==> config.mk <==
export PLATFORM = asap7
export DESIGN_NAME = if_fetch
export DESIGN_NICKNAME = d
export VERILOG_FILES = /design/src/rtl/if_fetch.sv
export SDC_FILE = /design/constraint.sdc
export NUM_CORES = 1
export LEC_CHECK = 0
export CORE_MARGIN = 1
export CORE_UTILIZATION = 57
export CORNER = TC
export DETAILED_ROUTE_END_ITERATION = 8
export DONT_BUFFER_PORTS = 1
export PLACE_DENSITY = 0.88
export RECOVER_POWER = 50
export SLEW_MARGIN = 20
export SYNTH_ARGS = -nofsm -noshare
export SYNTH_HDL_FRONTEND = slang
export SYNTH_SLANG_ARGS = --single-unit
==> constraint.sdc <==
# times in ps, capacitances in fF
create_clock -name clk -period 620 [get_ports clk]
set_input_delay 93 -clock clk [delete_from_list [all_inputs] [get_ports clk]]
set_output_delay 93 -clock clk [all_outputs]
set_load 10 [all_outputs]
==> src/rtl/if_fetch.sv <==
// if_fetch: instruction-fetch stage of the five-stage MIPS pipeline.
// Keeps at most one sequential fetch in flight to instruction memory, buffers
// returned words in an output register plus a one-entry skid buffer, and hands
// {pc, inst} pairs to IF/ID in program order. Branch redirects from ID keep
// MIPS delay-slot semantics: the instruction after the branch is always
// delivered, anything fetched beyond it is dropped.
//
// Optional feature macro: FETCH_ALIGN_CHECK_EN
//   defined   : a misaligned redirect target is not fetched; after the delay
//               slot the stage emits {target, 0} with if_adel_o=1 and halts
//               (no requests) until the next redirect or reset.
//   undefined : target[1:0] is forced to 2'b00 and if_adel_o is tied low.
//
// Ports:
//   clk, rst                     clock, asynchronous active-high reset
//   stall_i                      IF/ID cannot accept this cycle
//   branch_flag_i                redirect request (ignored while stalled)
//   branch_target_address_i      redirect target
//   inst_req_o, inst_addr_o      memory request and its address
//   inst_gnt_i                   memory accepts the request this cycle
//   inst_rvalid_i, inst_rdata_i  read response
//   if_valid_o, if_pc_o,
//   if_inst_o, if_adel_o         delivered instruction to IF/ID

`ifndef InitialPc
`define InitialPc 32'h0000_0000
`endif
`ifndef ZeroWord
`define ZeroWord 32'h0000_0000
`endif

module if_fetch (
  input  logic        clk,
  input  logic        rst,
  input  logic        stall_i,
  input  logic        branch_flag_i,
  input  logic [31:0] branch_target_address_i,
  output logic        inst_req_o,
  output logic [31:0] inst_addr_o,
  input  logic        inst_gnt_i,
  input  logic        inst_rvalid_i,
  input  logic [31:0] inst_rdata_i,
  output logic        if_valid_o,
  output logic [31:0] if_pc_o,
  output logic [31:0] if_inst_o,
  output logic        if_adel_o
);

  localparam int unsigned ADDR_W = 32;
  localparam int unsigned DATA_W = 32;
  localparam logic [ADDR_W-1:0] INIT_PC   = `InitialPc;
  localparam logic [DATA_W-1:0] ZERO_WORD = `ZeroWord;
  localparam logic [ADDR_W-1:0] PC_STEP   = ADDR_W'(4);

  typedef enum logic [1:0] {
    S_IDLE = 2'd0,
    S_REQ  = 2'd1,
    S_WAIT = 2'd2,
    S_HOLD = 2'd3
  } state_t;

  typedef struct packed {
    logic              valid;
    logic [ADDR_W-1:0] pc;
    logic [DATA_W-1:0] inst;
  } entry_t;

  localparam entry_t ENTRY_RST = '{valid: 1'b0, pc: INIT_PC, inst: ZERO_WORD};

  state_t            state_q, state_d;
  logic [ADDR_W-1:0] next_pc_q, next_pc_d;
  logic [ADDR_W-1:0] req_addr_q, req_addr_d;
  entry_t            out_q, out_d;
  entry_t            skid_q, skid_d;
  logic              discard_q, discard_d;

  logic              consume;
  logic              redirect;
  logic              flush;
  logic              rsp;
  logic              rsp_keep;
  logic              go_req;
  logic [ADDR_W-1:0] target;
  entry_t            rsp_entry;

`ifdef FETCH_ALIGN_CHECK_EN
  logic              misaligned;
  logic              halt_q, halt_d;
  logic              adel_pend_q, adel_pend_d;
  logic [ADDR_W-1:0] adel_addr_q, adel_addr_d;
  logic              out_adel_q, out_adel_d;

  assign target     = branch_target_address_i;
  assign misaligned = |branch_target_address_i[1:0];
`else
  localparam logic [ADDR_W-1:0] ALIGN_MASK = ADDR_W'(3);

  assign target = branch_target_address_i & ~ALIGN_MASK;
`endif

  // Handshake qualifiers shared by the datapath and the FSM.
  assign consume   = out_q.valid & ~stall_i;
  assign redirect  = branch_flag_i & ~stall_i;
  // With a word in out, that word is the delay slot: anything younger is stale.
  assign flush     = redirect & out_q.valid;
  assign rsp       = (state_q == S_WAIT) & inst_rvalid_i;
  assign rsp_keep  = rsp & ~discard_q & ~flush;
  assign rsp_entry = '{valid: 1'b1, pc: req_addr_q, inst: inst_rdata_i};

  // State and datapath registers.
  always_ff @(posedge clk or posedge rst) begin
    if (rst) begin
      state_q     <= S_IDLE;
      next_pc_q   <= INIT_PC;
      req_addr_q  <= INIT_PC;
      out_q       <= ENTRY_RST;
      skid_q      <= ENTRY_RST;
      discard_q   <= 1'b0;
`ifdef FETCH_ALIGN_CHECK_EN
      halt_q      <= 1'b0;
      adel_pend_q <= 1'b0;
      adel_addr_q <= INIT_PC;
      out_adel_q  <= 1'b0;
`endif
    end else begin
      state_q     <= state_d;
      next_pc_q   <= next_pc_d;
      req_addr_q  <= req_addr_d;
      out_q       <= out_d;
      skid_q      <= skid_d;
      discard_q   <= discard_d;
`ifdef FETCH_ALIGN_CHECK_EN
      halt_q      <= halt_d;
      adel_pend_q <= adel_pend_d;
      adel_addr_q <= adel_addr_d;
      out_adel_q  <= out_adel_d;
`endif
    end
  end

  // Next-state, buffer and address update logic.
  always_comb begin
    state_d     = state_q;
    next_pc_d   = next_pc_q;
    req_addr_d  = req_addr_q;
    out_d       = out_q;
    skid_d      = skid_q;
    discard_d   = discard_q;
    go_req      = 1'b0;
`ifdef FETCH_ALIGN_CHECK_EN
    halt_d      = halt_q;
    adel_pend_d = adel_pend_q;
    adel_addr_d = adel_addr_q;
    out_adel_d  = out_adel_q & ~consume;
`endif

    // Redirect: retarget the next issue; the request in flight is untouched.
    if (redirect) begin
`ifdef FETCH_ALIGN_CHECK_EN
      adel_pend_d = misaligned;
      if (misaligned) begin
        adel_addr_d = branch_target_address_i;
      end else begin
        next_pc_d = target;
      end
`else
      next_pc_d = target;
`endif
    end

    // A response always retires the discard; an outstanding or not-yet-granted
    // fetch behind a consumed delay slot must be thrown away when it returns.
    if (rsp) begin
      discard_d = 1'b0;
    end
    if (flush && ((state_q == S_REQ) || ((state_q == S_WAIT) && !inst_rvalid_i))) begin
      discard_d = 1'b1;
    end

    // Output / skid buffers, strictly in program order.
    if (flush) begin
      skid_d.valid = 1'b0;
    end
    if (consume) begin
      if (skid_q.valid && !flush) begin
        out_d        = skid_q;
        skid_d.valid = 1'b0;
      end else if (rsp_keep) begin
        out_d = rsp_entry;
      end else begin
        out_d.valid = 1'b0;
      end
    end else if (rsp_keep) begin
      if (!out_q.valid) begin
        out_d = rsp_entry;
      end else begin
        skid_d = rsp_entry;
      end
    end

`ifdef FETCH_ALIGN_CHECK_EN
    // Halted with an address error pending: emit it once out is free.
    if ((state_q == S_IDLE) && halt_q && adel_pend_q && !redirect &&
        (!out_q.valid || consume)) begin
      out_d       = '{valid: 1'b1, pc: adel_addr_q, inst: ZERO_WORD};
      out_adel_d  = 1'b1;
      adel_pend_d = 1'b0;
    end
`endif

    unique case (state_q)
      S_IDLE: begin
`ifdef FETCH_ALIGN_CHECK_EN
        go_req = !halt_q || redirect;
`else
        go_req = 1'b1;
`endif
      end
      S_REQ: begin
        if (inst_gnt_i) begin
          state_d = S_WAIT;
        end
      end
      S_WAIT: begin
        if (rsp) begin
          if (skid_d.valid) begin
            state_d = S_HOLD;
          end else begin
            go_req = 1'b1;
          end
        end
      end
      S_HOLD: begin
        if (!skid_d.valid) begin
          go_req = 1'b1;
        end
      end
      default: state_d = S_IDLE;
    endcase

    // Every entry into REQ issues next_pc (already retargeted if redirecting).
    if (go_req) begin
`ifdef FETCH_ALIGN_CHECK_EN
      if (adel_pend_d) begin
        state_d = S_IDLE;
        halt_d  = 1'b1;
      end else begin
        state_d    = S_REQ;
        halt_d     = 1'b0;
        req_addr_d = next_pc_d;
        next_pc_d  = next_pc_d + PC_STEP;
      end
`else
      state_d    = S_REQ;
      req_addr_d = next_pc_d;
      next_pc_d  = next_pc_d + PC_STEP;
`endif
    end
  end

  assign inst_req_o  = (state_q == S_REQ);
  assign inst_addr_o = req_addr_q;
  assign if_valid_o  = out_q.valid;
  assign if_pc_o     = out_q.pc;
  assign if_inst_o   = out_q.inst;
`ifdef FETCH_ALIGN_CHECK_EN
  assign if_adel_o   = out_adel_q;
`else
  assign if_adel_o   = 1'b0;
`endif

endmodule

## Yosys cells after proc, flatten, opt, wreduce, memory -nomap -nowiden

Cells that the tools add are included.

- Add/sub/neg operators: 1
- Equal/unequal tests: 7
- Muxes and demuxes: 23
- Bitwise gates (word level): 10
- Reduce and logical (&&, ||, !) cells: 14

Operator list:

| operator | number |
|---|---|
| 65-bit two-way mux | 5 |
| 64-bit two-way mux | 2 |
| 32-bit two-way mux | 2 |
| 32-bit by 3-bit adder with 32-bit output (second input constant) | 1 |
| 1-bit two-way mux | 8 |
| 2-bit two-way mux | 4 |
| 1-bit bitwise AND | 6 |
| 3-bit inequality test (second input constant) | 2 |
| 3-bit AND reduction | 2 |
| 2-bit nonzero test | 3 |
| 2-bit == test (second input constant) | 2 |
| 1-bit NOT | 4 |
| 2-bit one-hot mux with 2 select lines | 1 |
| 4-bit AND reduction | 1 |
| 1-bit logical AND | 3 |
| 3-bit by 1-bit inequality test with 1-bit output (second input constant) | 1 |
| 1-bit one-hot mux with 3 select lines | 1 |
| 3-bit nonzero test | 1 |
| 2-bit by 1-bit == test with 1-bit output (second input constant) | 1 |
| 1-bit zero test | 2 |
| 2-bit zero test | 1 |
| 2-bit by 1-bit inequality test with 1-bit output (second input constant) | 1 |
| 1-bit logical OR | 1 |

- Register bits after elaboration: 197
- Bits of input ports: 70
- Output and inout bits: 99
- Logic and storage cells: 65

## Depth between registers and ports, before layout

Gate-level depths: netlist (run 1).

- Word-level depth: 12
- Depth in mapped cells: 9
- Gate-level depth less buffers: 6

## Worst setup path after synthesis (run 1)

OpenSTA, ideal clock, no wires.

- Path type: input to register
- Start: input port branch_flag_i
- End: register next_pc_q[18]
- Library setup time: 24.9 ps
- Arrival: 309.2 ps
- Required time: 595.1 ps
- Slack: 285.8 ps
- Stages: 8
- Path buffers: 2
- Path through: INVx1 -> BUFx2 -> OA211x2 -> OA222x2 -> AND3x1 -> BUFx3 -> OA211x2 -> XNOR2x1

- Cells in the longest elaborated chain, start to end: 10
- Elaborated cells on any way between the ends: 17
- Those cells by class: add/sub (1); mux (10); bitwise (4); reduce/logical (2)

Ends and longest elaborated chain:

| element | RTL line | text |
|---|---|---|
| from (decl) | 36 | `input logic branch_flag_i,` |
| 1-bit bitwise AND (*) | 103 | `assign redirect = branch_flag_i & ~stall_i;` |
| branches (longest 8 deep; another with 32-bit by 3-bit adder with 32-bit output) | - |  |
| 32-bit two-way mux (*) | 242 | `if (go_req) begin` |
| via next_pc_d[18] | 71 | `logic [ADDR_W-1:0] next_pc_q, next_pc_d;` |
| to (signal assigned) | 127 | `next_pc_q <= next_pc_d;` |
| to (decl) | 71 |  |

Mark *: on every way through the listed nets, which the timed path passes.
A chain may end at the register's enable or synchronous reset.

## Worst setup path after layout (run 1)

- Start: input port stall_i
- End: register next_pc_q[27]

- Cells in the longest elaborated chain, start to end: 11
- Elaborated cells on any way between the ends: 19
- Those cells by class: add/sub (1); mux (10); bitwise (6); reduce/logical (2)

Ends and longest elaborated chain:

| element | RTL line | text |
|---|---|---|
| from (decl) | 35 | `input logic stall_i,` |
| 1-bit NOT (*) | 102, 103 |  |
| branches (longest 9 deep; another with 32-bit by 3-bit adder with 32-bit output) | - |  |
| 32-bit two-way mux (*) | 242 |  |
| via next_pc_d[27] | 71 |  |

Marked as above.

==> results of run 1 <==
[where the power goes]
part	switching (mW)	internal [mW]	total [mW]
sequential	0.0647	0.542	0.607
combinational	0.551	0.209	0.761
clock	0.144	0.135	0.279
[path summary, 6_finish.rpt]
check	end	slack, ps	cells after the start
worst max-delay path	next_pc_q[27]	166	7
max in group asynchronous	inst_addr_o[7]	330	2
worst min register to register	next_pc_q[0]	57	1
worst min-delay path	state_q[1]	11	1
min in group asynchronous	skid_q[9]	19	1
worst max register to register	next_pc_q[8]	241	6
[logic make-up (layout without fill, tap and decap cells)]
kind of cell	count (synthesis)	in the layout	share of synthesized area [%]
flops	197	197	51.9
buf+inv	190	166	7.33
compound gates	302	302	22.0
xor+xnor	18	18	2.05
other cells	2	198	0.0608
simple gates	267	267	16.7
[flip-flops by register name, summed over array words and instances (netlist names)]
register	flops
if_inst_o	32
if_valid_o	1
next_pc_q	32
inst_addr_o	32
skid_q	65
if_pc_o	32
state_q	2
discard_q	1
[per-layer routing]
layer | vias to the layer above | global-route usage, % | share of wire (%)
M7 | - | 0 | 0
M6 | 0 | 0 | 0
M5 | 0 | 2.98 | 4.2
M4 | 130 | 4.63 | 16
M3 | 738 | 19.7 | 47
M2 | 5202 | 24.6 | 33
M1 | 3345 | - | -
[area by class of cell]
type	instances	area, µm²
fill	1242	89.8
sequential	197	74.7
multi-input combinational	587	58.7
tie	198	8.66
inverter	123	5.44
clock buffer	21	3.79
tap	116	3.38
clock inverter	11	1.76
timing repair buffer	11	1.60
[Yosys cell counts (4+ instances only)]
library cell,instances
AND3x1,28
INVx1,122
NAND2x1,139
AOI211x1,4
BUFx3,7
AND2x2,9
AOI21x1,18
AND4x1,18
OAI21x1,5
DFFASRHQNx1,197
NOR2x1,32
OR3x1,8
BUFx2,58
OR2x2,24
XOR2x2,7
OA21x2,95
AO21x1,96
OA211x2,74
XNOR2x2,7
[cell usage in the layout, fill, tap and decap left out, types with 2 or more instances in the layout]
master / instances
TIEHIx1: 197
BUFx2: 5
NAND2x1: 139
OA222x2: 3
AOI22x1: 2
CKINVDCx6p67: 2
OR4x1: 3
BUFx3: 3
AO21x1: 96
AND2x2: 9
INVx3: 2
OA21x2: 95
OA22x2: 2
OR2x2: 24
INVx6: 2
XOR2x2: 7
INVx5: 2
OAI21x1: 5
AND4x1: 18
AOI211x1: 4
NAND3x1: 3
NOR2x1: 32
BUFx10: 18
XOR2x1: 3
XNOR2x2: 7
AND3x1: 28
INVx4: 3
OR3x1: 8
AOI21x1: 18
DFFASRHQNx1: 197
INVx1: 122
OA211x2: 74
BUFx6f: 3
[metrics by stage]
stage	util, %	setup slack (ps)
finish	63.8	166
global route	63.8	156
CTS	63.6	231
detailed placement	61.4	197
global placement	61.4	198
floorplan	-	266
==> run summary, run 1 <==
status: complete, but fails checks
failing checks: slew limit
Setup crit end kind: register
Die W: 17.9 µm
pin count of the biggest net entering global routing: 131
Routability Congestion: 0.548
ANT cells: 0
clock root buffer: BUFx4
fin crit share: 73.2%
Crit Path Max Fanout: 32
# port buffers: 0
Hold Startpoint: inst_gnt_i
Antenna Nets Post-Route: 0
post-CTS sizing: 0
slowest stage cell, crit path: NAND2x1
post-route insts no fill: 1264
Clk pin slew, worst setup/hold paths: 19 ps
Core Box Area: 248 µm²
syn avg cell area: 0.148 µm²
clk buf depth: 2
post-synthesis sequential area ratio: 51.9%
commonest register cell after synthesis: DFFASRHQNx1
DRT Pass-1 Iters: 4
GRT overflow: 0
Fin Hold WS: 10.5 ps
min-delay worst type: primary input to register
Residual DRC: 0
post-route cell area: 158 µm²
WL final: 2.78 mm
worst skew pair latency: 87 ps
TritonCTS clock tree: built
share of the synthesized area in the top cell type: 51.9%
Unique masters post-synth: 36
worst setup path class: primary input to register
Hold Vio Cnt, Final: 0
number of I/O pins: 169
Yosys top cell by area: DFFASRHQNx1
#FFs+latches synth: 197
most frequent CP cell: AND4x1
Post-DP Area: 152 µm²
Max Cap Violations: 0
Routed wire per std cell: 2.20 µm
critical path arrival: 514 ps
fraction of layout cells with a size suffix above 1: 23.2%
H-tree depth: 4
via count: 9415
slew margin rel.: -22.9%
R2R Path Start: state_q[1]
WL M2: 918 µm
cell family with most CP delay: simple AND/OR/NAND/NOR gates
fin. max-slew vios: 90
M3 WL: 1.31 mm
# nets final: 1205
RSZ-0062 raised after global routing: no
Peak VDD IR: 0.00395 V
Starting Density: 58.1%
Vias/cell: 7.45
final setup vio count: 0
P&R area growth vs syn: 9.72%
critical path startpoint category: primary input
WL M4: 435 µm
# hold bufs at CTS: 0
Mapped Area: 144 µm²
crit path from: stall_i
placed cell count: 1230
DRT iter0 DRCs: 290
num rows: 58
vias in the first global route: 8211
clock sinks: 197
Gate Count Post-Synth: 976
Post-CTS Setup Bufs: 0
Power, Total: 1.65 mW
Least-Margin Pin Slew: 393 ps
worst-path cell chain: INVx1, NAND2x1, BUFx2, AO21x1, AND4x1, AND4x1, XOR2x1
Tmin final: 454 ps
global-route total usage across every layer: 10.4%
FMAX: 2.20 GHz
final setup TNS: 0 ps
critical path buffer and inverter count: 2
die height: 17.9 µm
full die area: 320 µm²
CP required: 680 ps
FFs w/ async S/R, synth: 100%
power per cell area: 10400 nW/µm²
Yosys warning total: 1
Max stage delay on crit path: 87 ps
first-pass GRT wire length: 4.36 mm
dpl hpwl: 1.93 mm
top cells by area, synth: DFFASRHQNx1 (52%), NAND2x1 (8.4%), OA21x2 (6.7%)
Setup Skew: 6.91 ps
CTS Buf Count: 17
leakage power: 107 nW
(Power assumes the default switching activity.)
==> inputs of run 2 (changes only) <==
--- a/config.mk
+++ b/config.mk
@@ -6,7 +6,7 @@
 export NUM_CORES = 1
 export LEC_CHECK = 0
 export CORE_MARGIN = 1
-export CORE_UTILIZATION = 57
+export CORE_UTILIZATION = 60
 export CORNER = TC
 export DETAILED_ROUTE_END_ITERATION = 8
 export DONT_BUFFER_PORTS = 1
==> constraint.sdc (replaced) <==
# times in ps, capacitances in fF
create_clock -name clk -period 430 [get_ports clk]
set_input_delay 64.5 -clock clk [delete_from_list [all_inputs] [get_ports clk]]
set_output_delay 64.5 -clock clk [all_outputs]
set_load 10 [all_outputs]
==> run 2 against run 1 <==
Against the previous run: the run now ends clean; non-clock buffer count is 79 higher; die area fell by 4.4%; count of clock-buffer cells in the layout decreased by 2; sequential power up 44%; flip-flop and latch count unchanged; worst hold slack worse by 6.8 ps; via count rose by 3.7%; critical path type unchanged; largest power group unchanged.
==> run summary, run 2 (synthesis results as in run 1) <==
DP Worst Slack: 56.2 ps (-141 ps)
post-CTS sizing: 0 (unchanged)
critical path startpoint category: primary input
global-route total usage across every layer: 11.3% (+0.83 points)
# nets final: 1284 (+6.6%)
fraction of layout cells with a size suffix above 1: 28.1% (+4.9 points)
Fin Hold WS: 3.70 ps (-6.84 ps)
Reg2Reg Setup Slack: 63 ps (-178 ps)
# port buffers: 0 (unchanged)
Crit Path Max Fanout: 32 (unchanged)
Die W: 17.5 µm (-2.2%)
Least-Margin Pin Slew: 235 ps (-159 ps)
GRT overflow: 0 (unchanged)
Max stage delay on crit path: 101 ps (+14 ps)
Worst Reg-to-Reg Cells: 5 (-1)
min-delay worst type: primary input to register
worst setup slack after layout: 43.6 ps (-123 ps)
WHS Endpoint: inst_addr_o[5]
post-route cell area: 163 µm² (+3.3%)
Starting Density: 60.6% (+2.5 points)
R2R Path Start: state_q[1]
via count: 9763 (+3.7%)
Routability Congestion: 0.549 (+0.15%)
full die area: 306 µm² (-4.4%)
RSZ-0062 raised after global routing: no
FMAX: 2.59 GHz
slowest stage cell, crit path: INVx1
clock root buffer: BUFx4
RR Endpoint: next_pc_q[27]
worst setup path class: primary input to register
clk buf depth: 2 (unchanged)
TritonCTS clock tree: built
placed cell count: 1238 (+0.65%)
dpl hpwl: 1.96 mm (+1.2%)
Residual DRC: 0 (unchanged)
M3 WL: 1.37 mm (+4.6%)
Setup crit end kind: register
die height: 17.5 µm (-2.2%)
Power, Total: 2.40 mW (+46%)
leakage power: 114 nW (+5.8%)
Hold Vio Cnt, Final: 0 (unchanged)
pin count of the biggest net entering global routing: 130 (-0.76%)
vias in the first global route: 8552 (+4.2%)
status: finished, final reports clean
max FFs per register: 65 (unchanged)
critical path arrival: 448 ps (-66 ps)
Routed wire per std cell: 2.14 µm (-2.8%)
WL M2: 935 µm (+1.9%)
H-tree depth: 4 (unchanged)
first-pass GRT wire length: 4.45 mm (+2.2%)
most frequent CP cell: AND4x1
clock sinks: 197 (unchanged)
Hold Startpoint: branch_target_address_i[5]
Vias/cell: 7.28 (-2.3%)
WL M4: 456 µm (+4.8%)
Setup Skew: 7.14 ps (+0.229 ps)
Post-DP Area: 153 µm² (+0.65%)
fin. max-slew vios: 0 (-100%)
num rows: 57 (-1.7%)
DRT iter0 DRCs: 240 (-17%)
# fillers: 1160 (-6.6%)
Max Cap Violations: 0 (unchanged)
cell family with most CP delay: simple AND/OR/NAND/NOR gates
final setup TNS: 0 ps (unchanged)
slew margin rel.: 26.7% (+50 points)
Peak VDD IR: 0.00526 V (+33%)
most frequent cells in the layout: DFFASRHQNx1 (197), TIEHIx1 (197), NAND2x1 (139)
post-route insts no fill: 1341 (+6.1%)
P&R area growth vs syn: 13.4%
power per cell area: 14700 nW/µm² (+41%)
fin util: 68.7% (+4.9 points)
hold depth: 3 (+2)
Clk pin slew, worst setup/hold paths: 19 ps (about the same)
fin crit share: 89.9%
final setup vio count: 0 (unchanged)
ANT cells: 0 (unchanged)
Tmin final: 386 ps
worst-path cell chain: INVx1, OR5x1, AND4x1, AND4x1, AND3x1, XOR2x1
number of I/O pins: 169 (unchanged)
WL final: 2.87 mm (+3.1%)
worst skew pair latency: 86 ps (about the same)
critical path buffer and inverter count: 1 (-1)
DRT Pass-1 Iters: 4 (unchanged)
Antenna Nets Post-Route: 0 (unchanged)
CTS Buf Count: 17 (unchanged)
CP required: 492 ps (-188 ps)
Core Box Area: 238 µm² (-4.1%)
largest reg by FF count: skid_q
## run 2: cell count changes in the layout (fill, tap and decap cells not counted), sizes merged
cell | previous run | this run
BUF | 32 | 109
INV | 131 | 135
CKINVDC | 3 | 1
## run 2: timing repair
item | 4_1_cts | 5_1_grt
hold buffers | 56 | 15
setup buffers | 0 | 0
endpoints found under the hold margin | 113 | 16
## run 2: how the worst max path moves through the flow
| stage | from | end | slack, ps | cells after the start |
|---|---|---|---|---|
| 5_1_grt | stall_i | next_pc_q[18] | 38 | 6 |
| 3_3_place_gp | stall_i | next_pc_q[24] | 58 | 6 |
| 6_report | stall_i | next_pc_q[24] | 44 | 6 |
| 2_1_floorplan | rst | discard_q | 104 | 1 |
| 4_1_cts | state_q[1] | next_pc_q[27] | 68 | 5 |
| 3_5_place_dp | stall_i | next_pc_q[24] | 56 | 6 |
## run 2: power by group
group / leakage [nW] / switching [mW] / internal, mW
Clock: 7.19 / 0.215 / 0.194
Sequential: 35.8 / 0.0935 / 0.780
Combinational: 70.7 / 0.803 / 0.319
Total: 114 / 1.11 / 1.29
## run 2: cell type report
class | count | area, µm² | area share (%)
sequential | 197 | 74.7 | 45.8
multi-input combinational | 587 | 58.7 | 35.9
tie | 198 | 8.66 | 5.31
timing repair buffer | 90 | 7.20 | 4.41
inverter | 123 | 5.44 | 3.33
clock buffer | 19 | 3.65 | 2.23
tap | 114 | 3.32 | 2.04
clock inverter | 13 | 1.60 | 0.983
## run 2: layer usage
metal  up-vias  share of wire (%)  GRT usage [%]
M1        3504                  -              -
M5           0                3.7           2.47
M7           -                  0              0
M4         114                 16           4.51
M6           0                  0              0
M3         783                 48           21.9
M2        5362                 33           26.9
## run 2: worst reg2reg max path, stage by stage (launching register included)
cell and delay, ps:
DFFASRHQNx1 90, OR5x1 47, AND4x1 67, AND4x1 74, AND4x1 44, XOR2x1 23
==> inputs of run 3 (changes only) <==
--- a/config.mk
+++ b/config.mk
@@ -5,12 +5,12 @@
 export SDC_FILE = /design/constraint.sdc
 export NUM_CORES = 1
 export LEC_CHECK = 0
+export BUFFER_PORTS_ARGS = -buffer_cell BUFx2_ASAP7_75t_R
 export CORE_MARGIN = 1
-export CORE_UTILIZATION = 60
+export CORE_UTILIZATION = 58
 export CORNER = TC
 export DETAILED_ROUTE_END_ITERATION = 8
-export DONT_BUFFER_PORTS = 1
-export PLACE_DENSITY = 0.88
+export PLACE_DENSITY = 0.82
 export RECOVER_POWER = 50
 export SLEW_MARGIN = 20
 export SYNTH_ARGS = -nofsm -noshare
==> run 3 against run 2 <==
Against the previous run: the run now ends with capacitance limit, slew limit unresolved; core utilization up 1.5 points; cell area up 5.8%; sequential share of layout area down 2.5 points; die area up 3.1%; highest routed layer unchanged.
==> run summary, run 3 (synthesis results as in run 1) <==
status: complete, but fails checks
failing checks: capacitance limit, slew limit
Routability Congestion: 0.555 (+0.97%)
vias in the first global route: 8776 (+2.6%)
final setup TNS: 0 ps (unchanged)
slew margin rel.: -77.0% (-100 points)
full die area: 315 µm² (+3.1%)
post-CTS sizing: 0 (unchanged)
FMAX: 2.62 GHz (+1.1%)
# port buffers: 165 (+165)
clock sinks: 197 (unchanged)
num rows: 58 (+1.8%)
critical path arrival: 484 ps (+36 ps)
Routed wire per std cell: 1.94 µm (-9.4%)
WL final: 2.84 mm (-1.1%)
slowest stage cell, crit path: INVx1
Antenna Nets Post-Route: 0 (unchanged)
Tmin final: 382 ps (-4.20 ps)
worst setup path class: primary input to asynchronous set/reset pin
multi-input logic area: 58.7 µm² (unchanged)
fin crit share: 88.9% (-0.98 points)
Residual DRC: 0 (unchanged)
H-tree depth: 4 (unchanged)
Setup crit end kind: asynchronous set/reset pin
largest reg by FF count: skid_q
Least-Margin Pin Slew: 566 ps (+332 ps)
Hold Vio Cnt, Final: 0 (unchanged)
GRT overflow: 0 (unchanged)
CP required: 532 ps (+40 ps)
critical path startpoint category: primary input
leakage power: 122 nW (+7.0%)
max FFs per register: 65 (unchanged)
# fillers: 1245 (+7.3%)
Peak VDD IR: 0.00644 V (+23%)
Max stage delay on crit path: 216 ps (+115 ps)
min-delay worst type: primary input to register
dpl hpwl: 1.92 mm (-2.0%)
RSZ-0062 raised after global routing: no
die height: 17.8 µm (+1.5%)
commonest non-fill, non-tap cell in the layout: BUFx2
Starting Density: 58.5% (-2.1 points)
most frequent cells in the layout: BUFx2 (198), DFFASRHQNx1 (197), TIEHIx1 (197)
worst setup slack after layout: 47.8 ps (+4.20 ps)
clock root buffer: BUFx4
ANT cells: 0 (unchanged)
Die W: 17.8 µm (+1.5%)
number of I/O pins: 169 (unchanged)
worst-path cell chain: BUFx2, BUFx2, INVx1, BUFx3
clk buf depth: 2 (unchanged)
via count: 10200 (+4.6%)
first-pass GRT wire length: 4.53 mm (+1.9%)
fraction of layout cells with a size suffix above 1: 34.6% (+6.5 points)
Core Box Area: 246 µm² (+3.5%)
Clk pin slew, worst setup/hold paths: 17 ps (-2 ps)
# hold bufs at CTS: 11 (-80%)
DP Worst Slack: 32.7 ps (-23.5 ps)
CTS Buf Count: 17 (unchanged)
# nets final: 1406 (+9.5%)
final setup vio count: 0 (unchanged)
worst skew pair latency: 87 ps (about the same)
DRT Pass-1 Iters: 4 (unchanged)
Max Cap Violations: 1 (+1)
Post-CTS Setup Bufs: 0 (unchanged)
pin count of the biggest net entering global routing: 130 (unchanged)
P&R area growth vs syn: 19.9%
Setup Skew: 7.73 ps (+0.587 ps)
global-route total usage across every layer: 10.8% (-0.46 points)
Crit Path Max Fanout: 65 (+100%)
fin. max-slew vios: 66 (+66)
storage element area: 74.7 µm² (unchanged)
power per cell area: 14700 nW/µm² (-0.29%)
most frequent CP cell: BUFx2
DRT iter0 DRCs: 316 (+32%)
TritonCTS clock tree: built
Vias/cell: 6.98 (-4.2%)
[run 3: cell types whose count changed in the layout (fill, tap and decap cells not counted), sizes merged]
cell	delta
BUF	+122
CKINVDC	+2
INV	-3
[run 3: final cells by class]
cell class | instances | area share (%)
tap | 116 | 1.96
multi-input combinational | 587 | 34.0
sequential | 197 | 43.2
tie | 198 | 5.01
timing repair buffer | 212 | 9.34
inverter | 123 | 3.14
clock buffer | 19 | 2.17
clock inverter | 12 | 1.17
[run 3: critical path: cells and delay by family]
kind     cells  cell delay, ps
buf+inv      4             376
[run 3: metal layers]
layer	global-route usage (%)	part of all wire, %	wire length [µm]	vias up
M5	2.07	2.4	68	0
M6	0	0	0	0
M1	-	-	-	3745
M7	0	0	0	-
M2	28.4	38	1070	5625
M3	20.4	48	1360	735
M4	2.67	12	342	107
[run 3: path summary, 6_finish.rpt]
| path | from | end | slack (ps) | depth (start not counted) |
|---|---|---|---|---|
| worst min-delay path | inst_rdata_i[8] | skid_q[8] | 6 | 2 |
| worst max-delay path | rst | skid_q[8] | 48 | 4 |
| min in group asynchronous | rst | if_inst_o[18] | 134 | 3 |
| worst max register to register | state_q[1] | next_pc_q[14] | 60 | 6 |
| max in group clk | state_q[1] | next_pc_q[14] | 60 | 6 |
| worst min register to register | next_pc_q[0] | next_pc_q[0] | 57 | 1 |
[run 3: stage by stage]
| stage | utilization [%] | cell area [µm²] | power (mW) | instances | hold WS [ps] |
|---|---|---|---|---|---|
| 2_1_floorplan | - | 153 | 1.91 | 1172 | 54.4 |
| 3_3_place_gp | 67.0 | 165 | 2.12 | 1400 | 56.6 |
| 3_5_place_dp | 67.0 | 165 | 2.13 | 1400 | 56.1 |
| 4_1_cts | 69.6 | 171 | 2.54 | 1442 | 0.129 |
| 5_1_grt | 70.2 | 173 | 2.61 | 1464 | 0.993 |
| 6_report | 70.2 | 173 | 2.54 | 1464 | 5.51 |
[run 3: power by group]
part / total (mW) / internal [mW] / switching [mW]
Clock: 0.419 / 0.200 / 0.219
Sequential: 0.875 / 0.781 / 0.0937
Combinational: 1.24 / 0.412 / 0.831
Total: 2.54 / 1.39 / 1.14
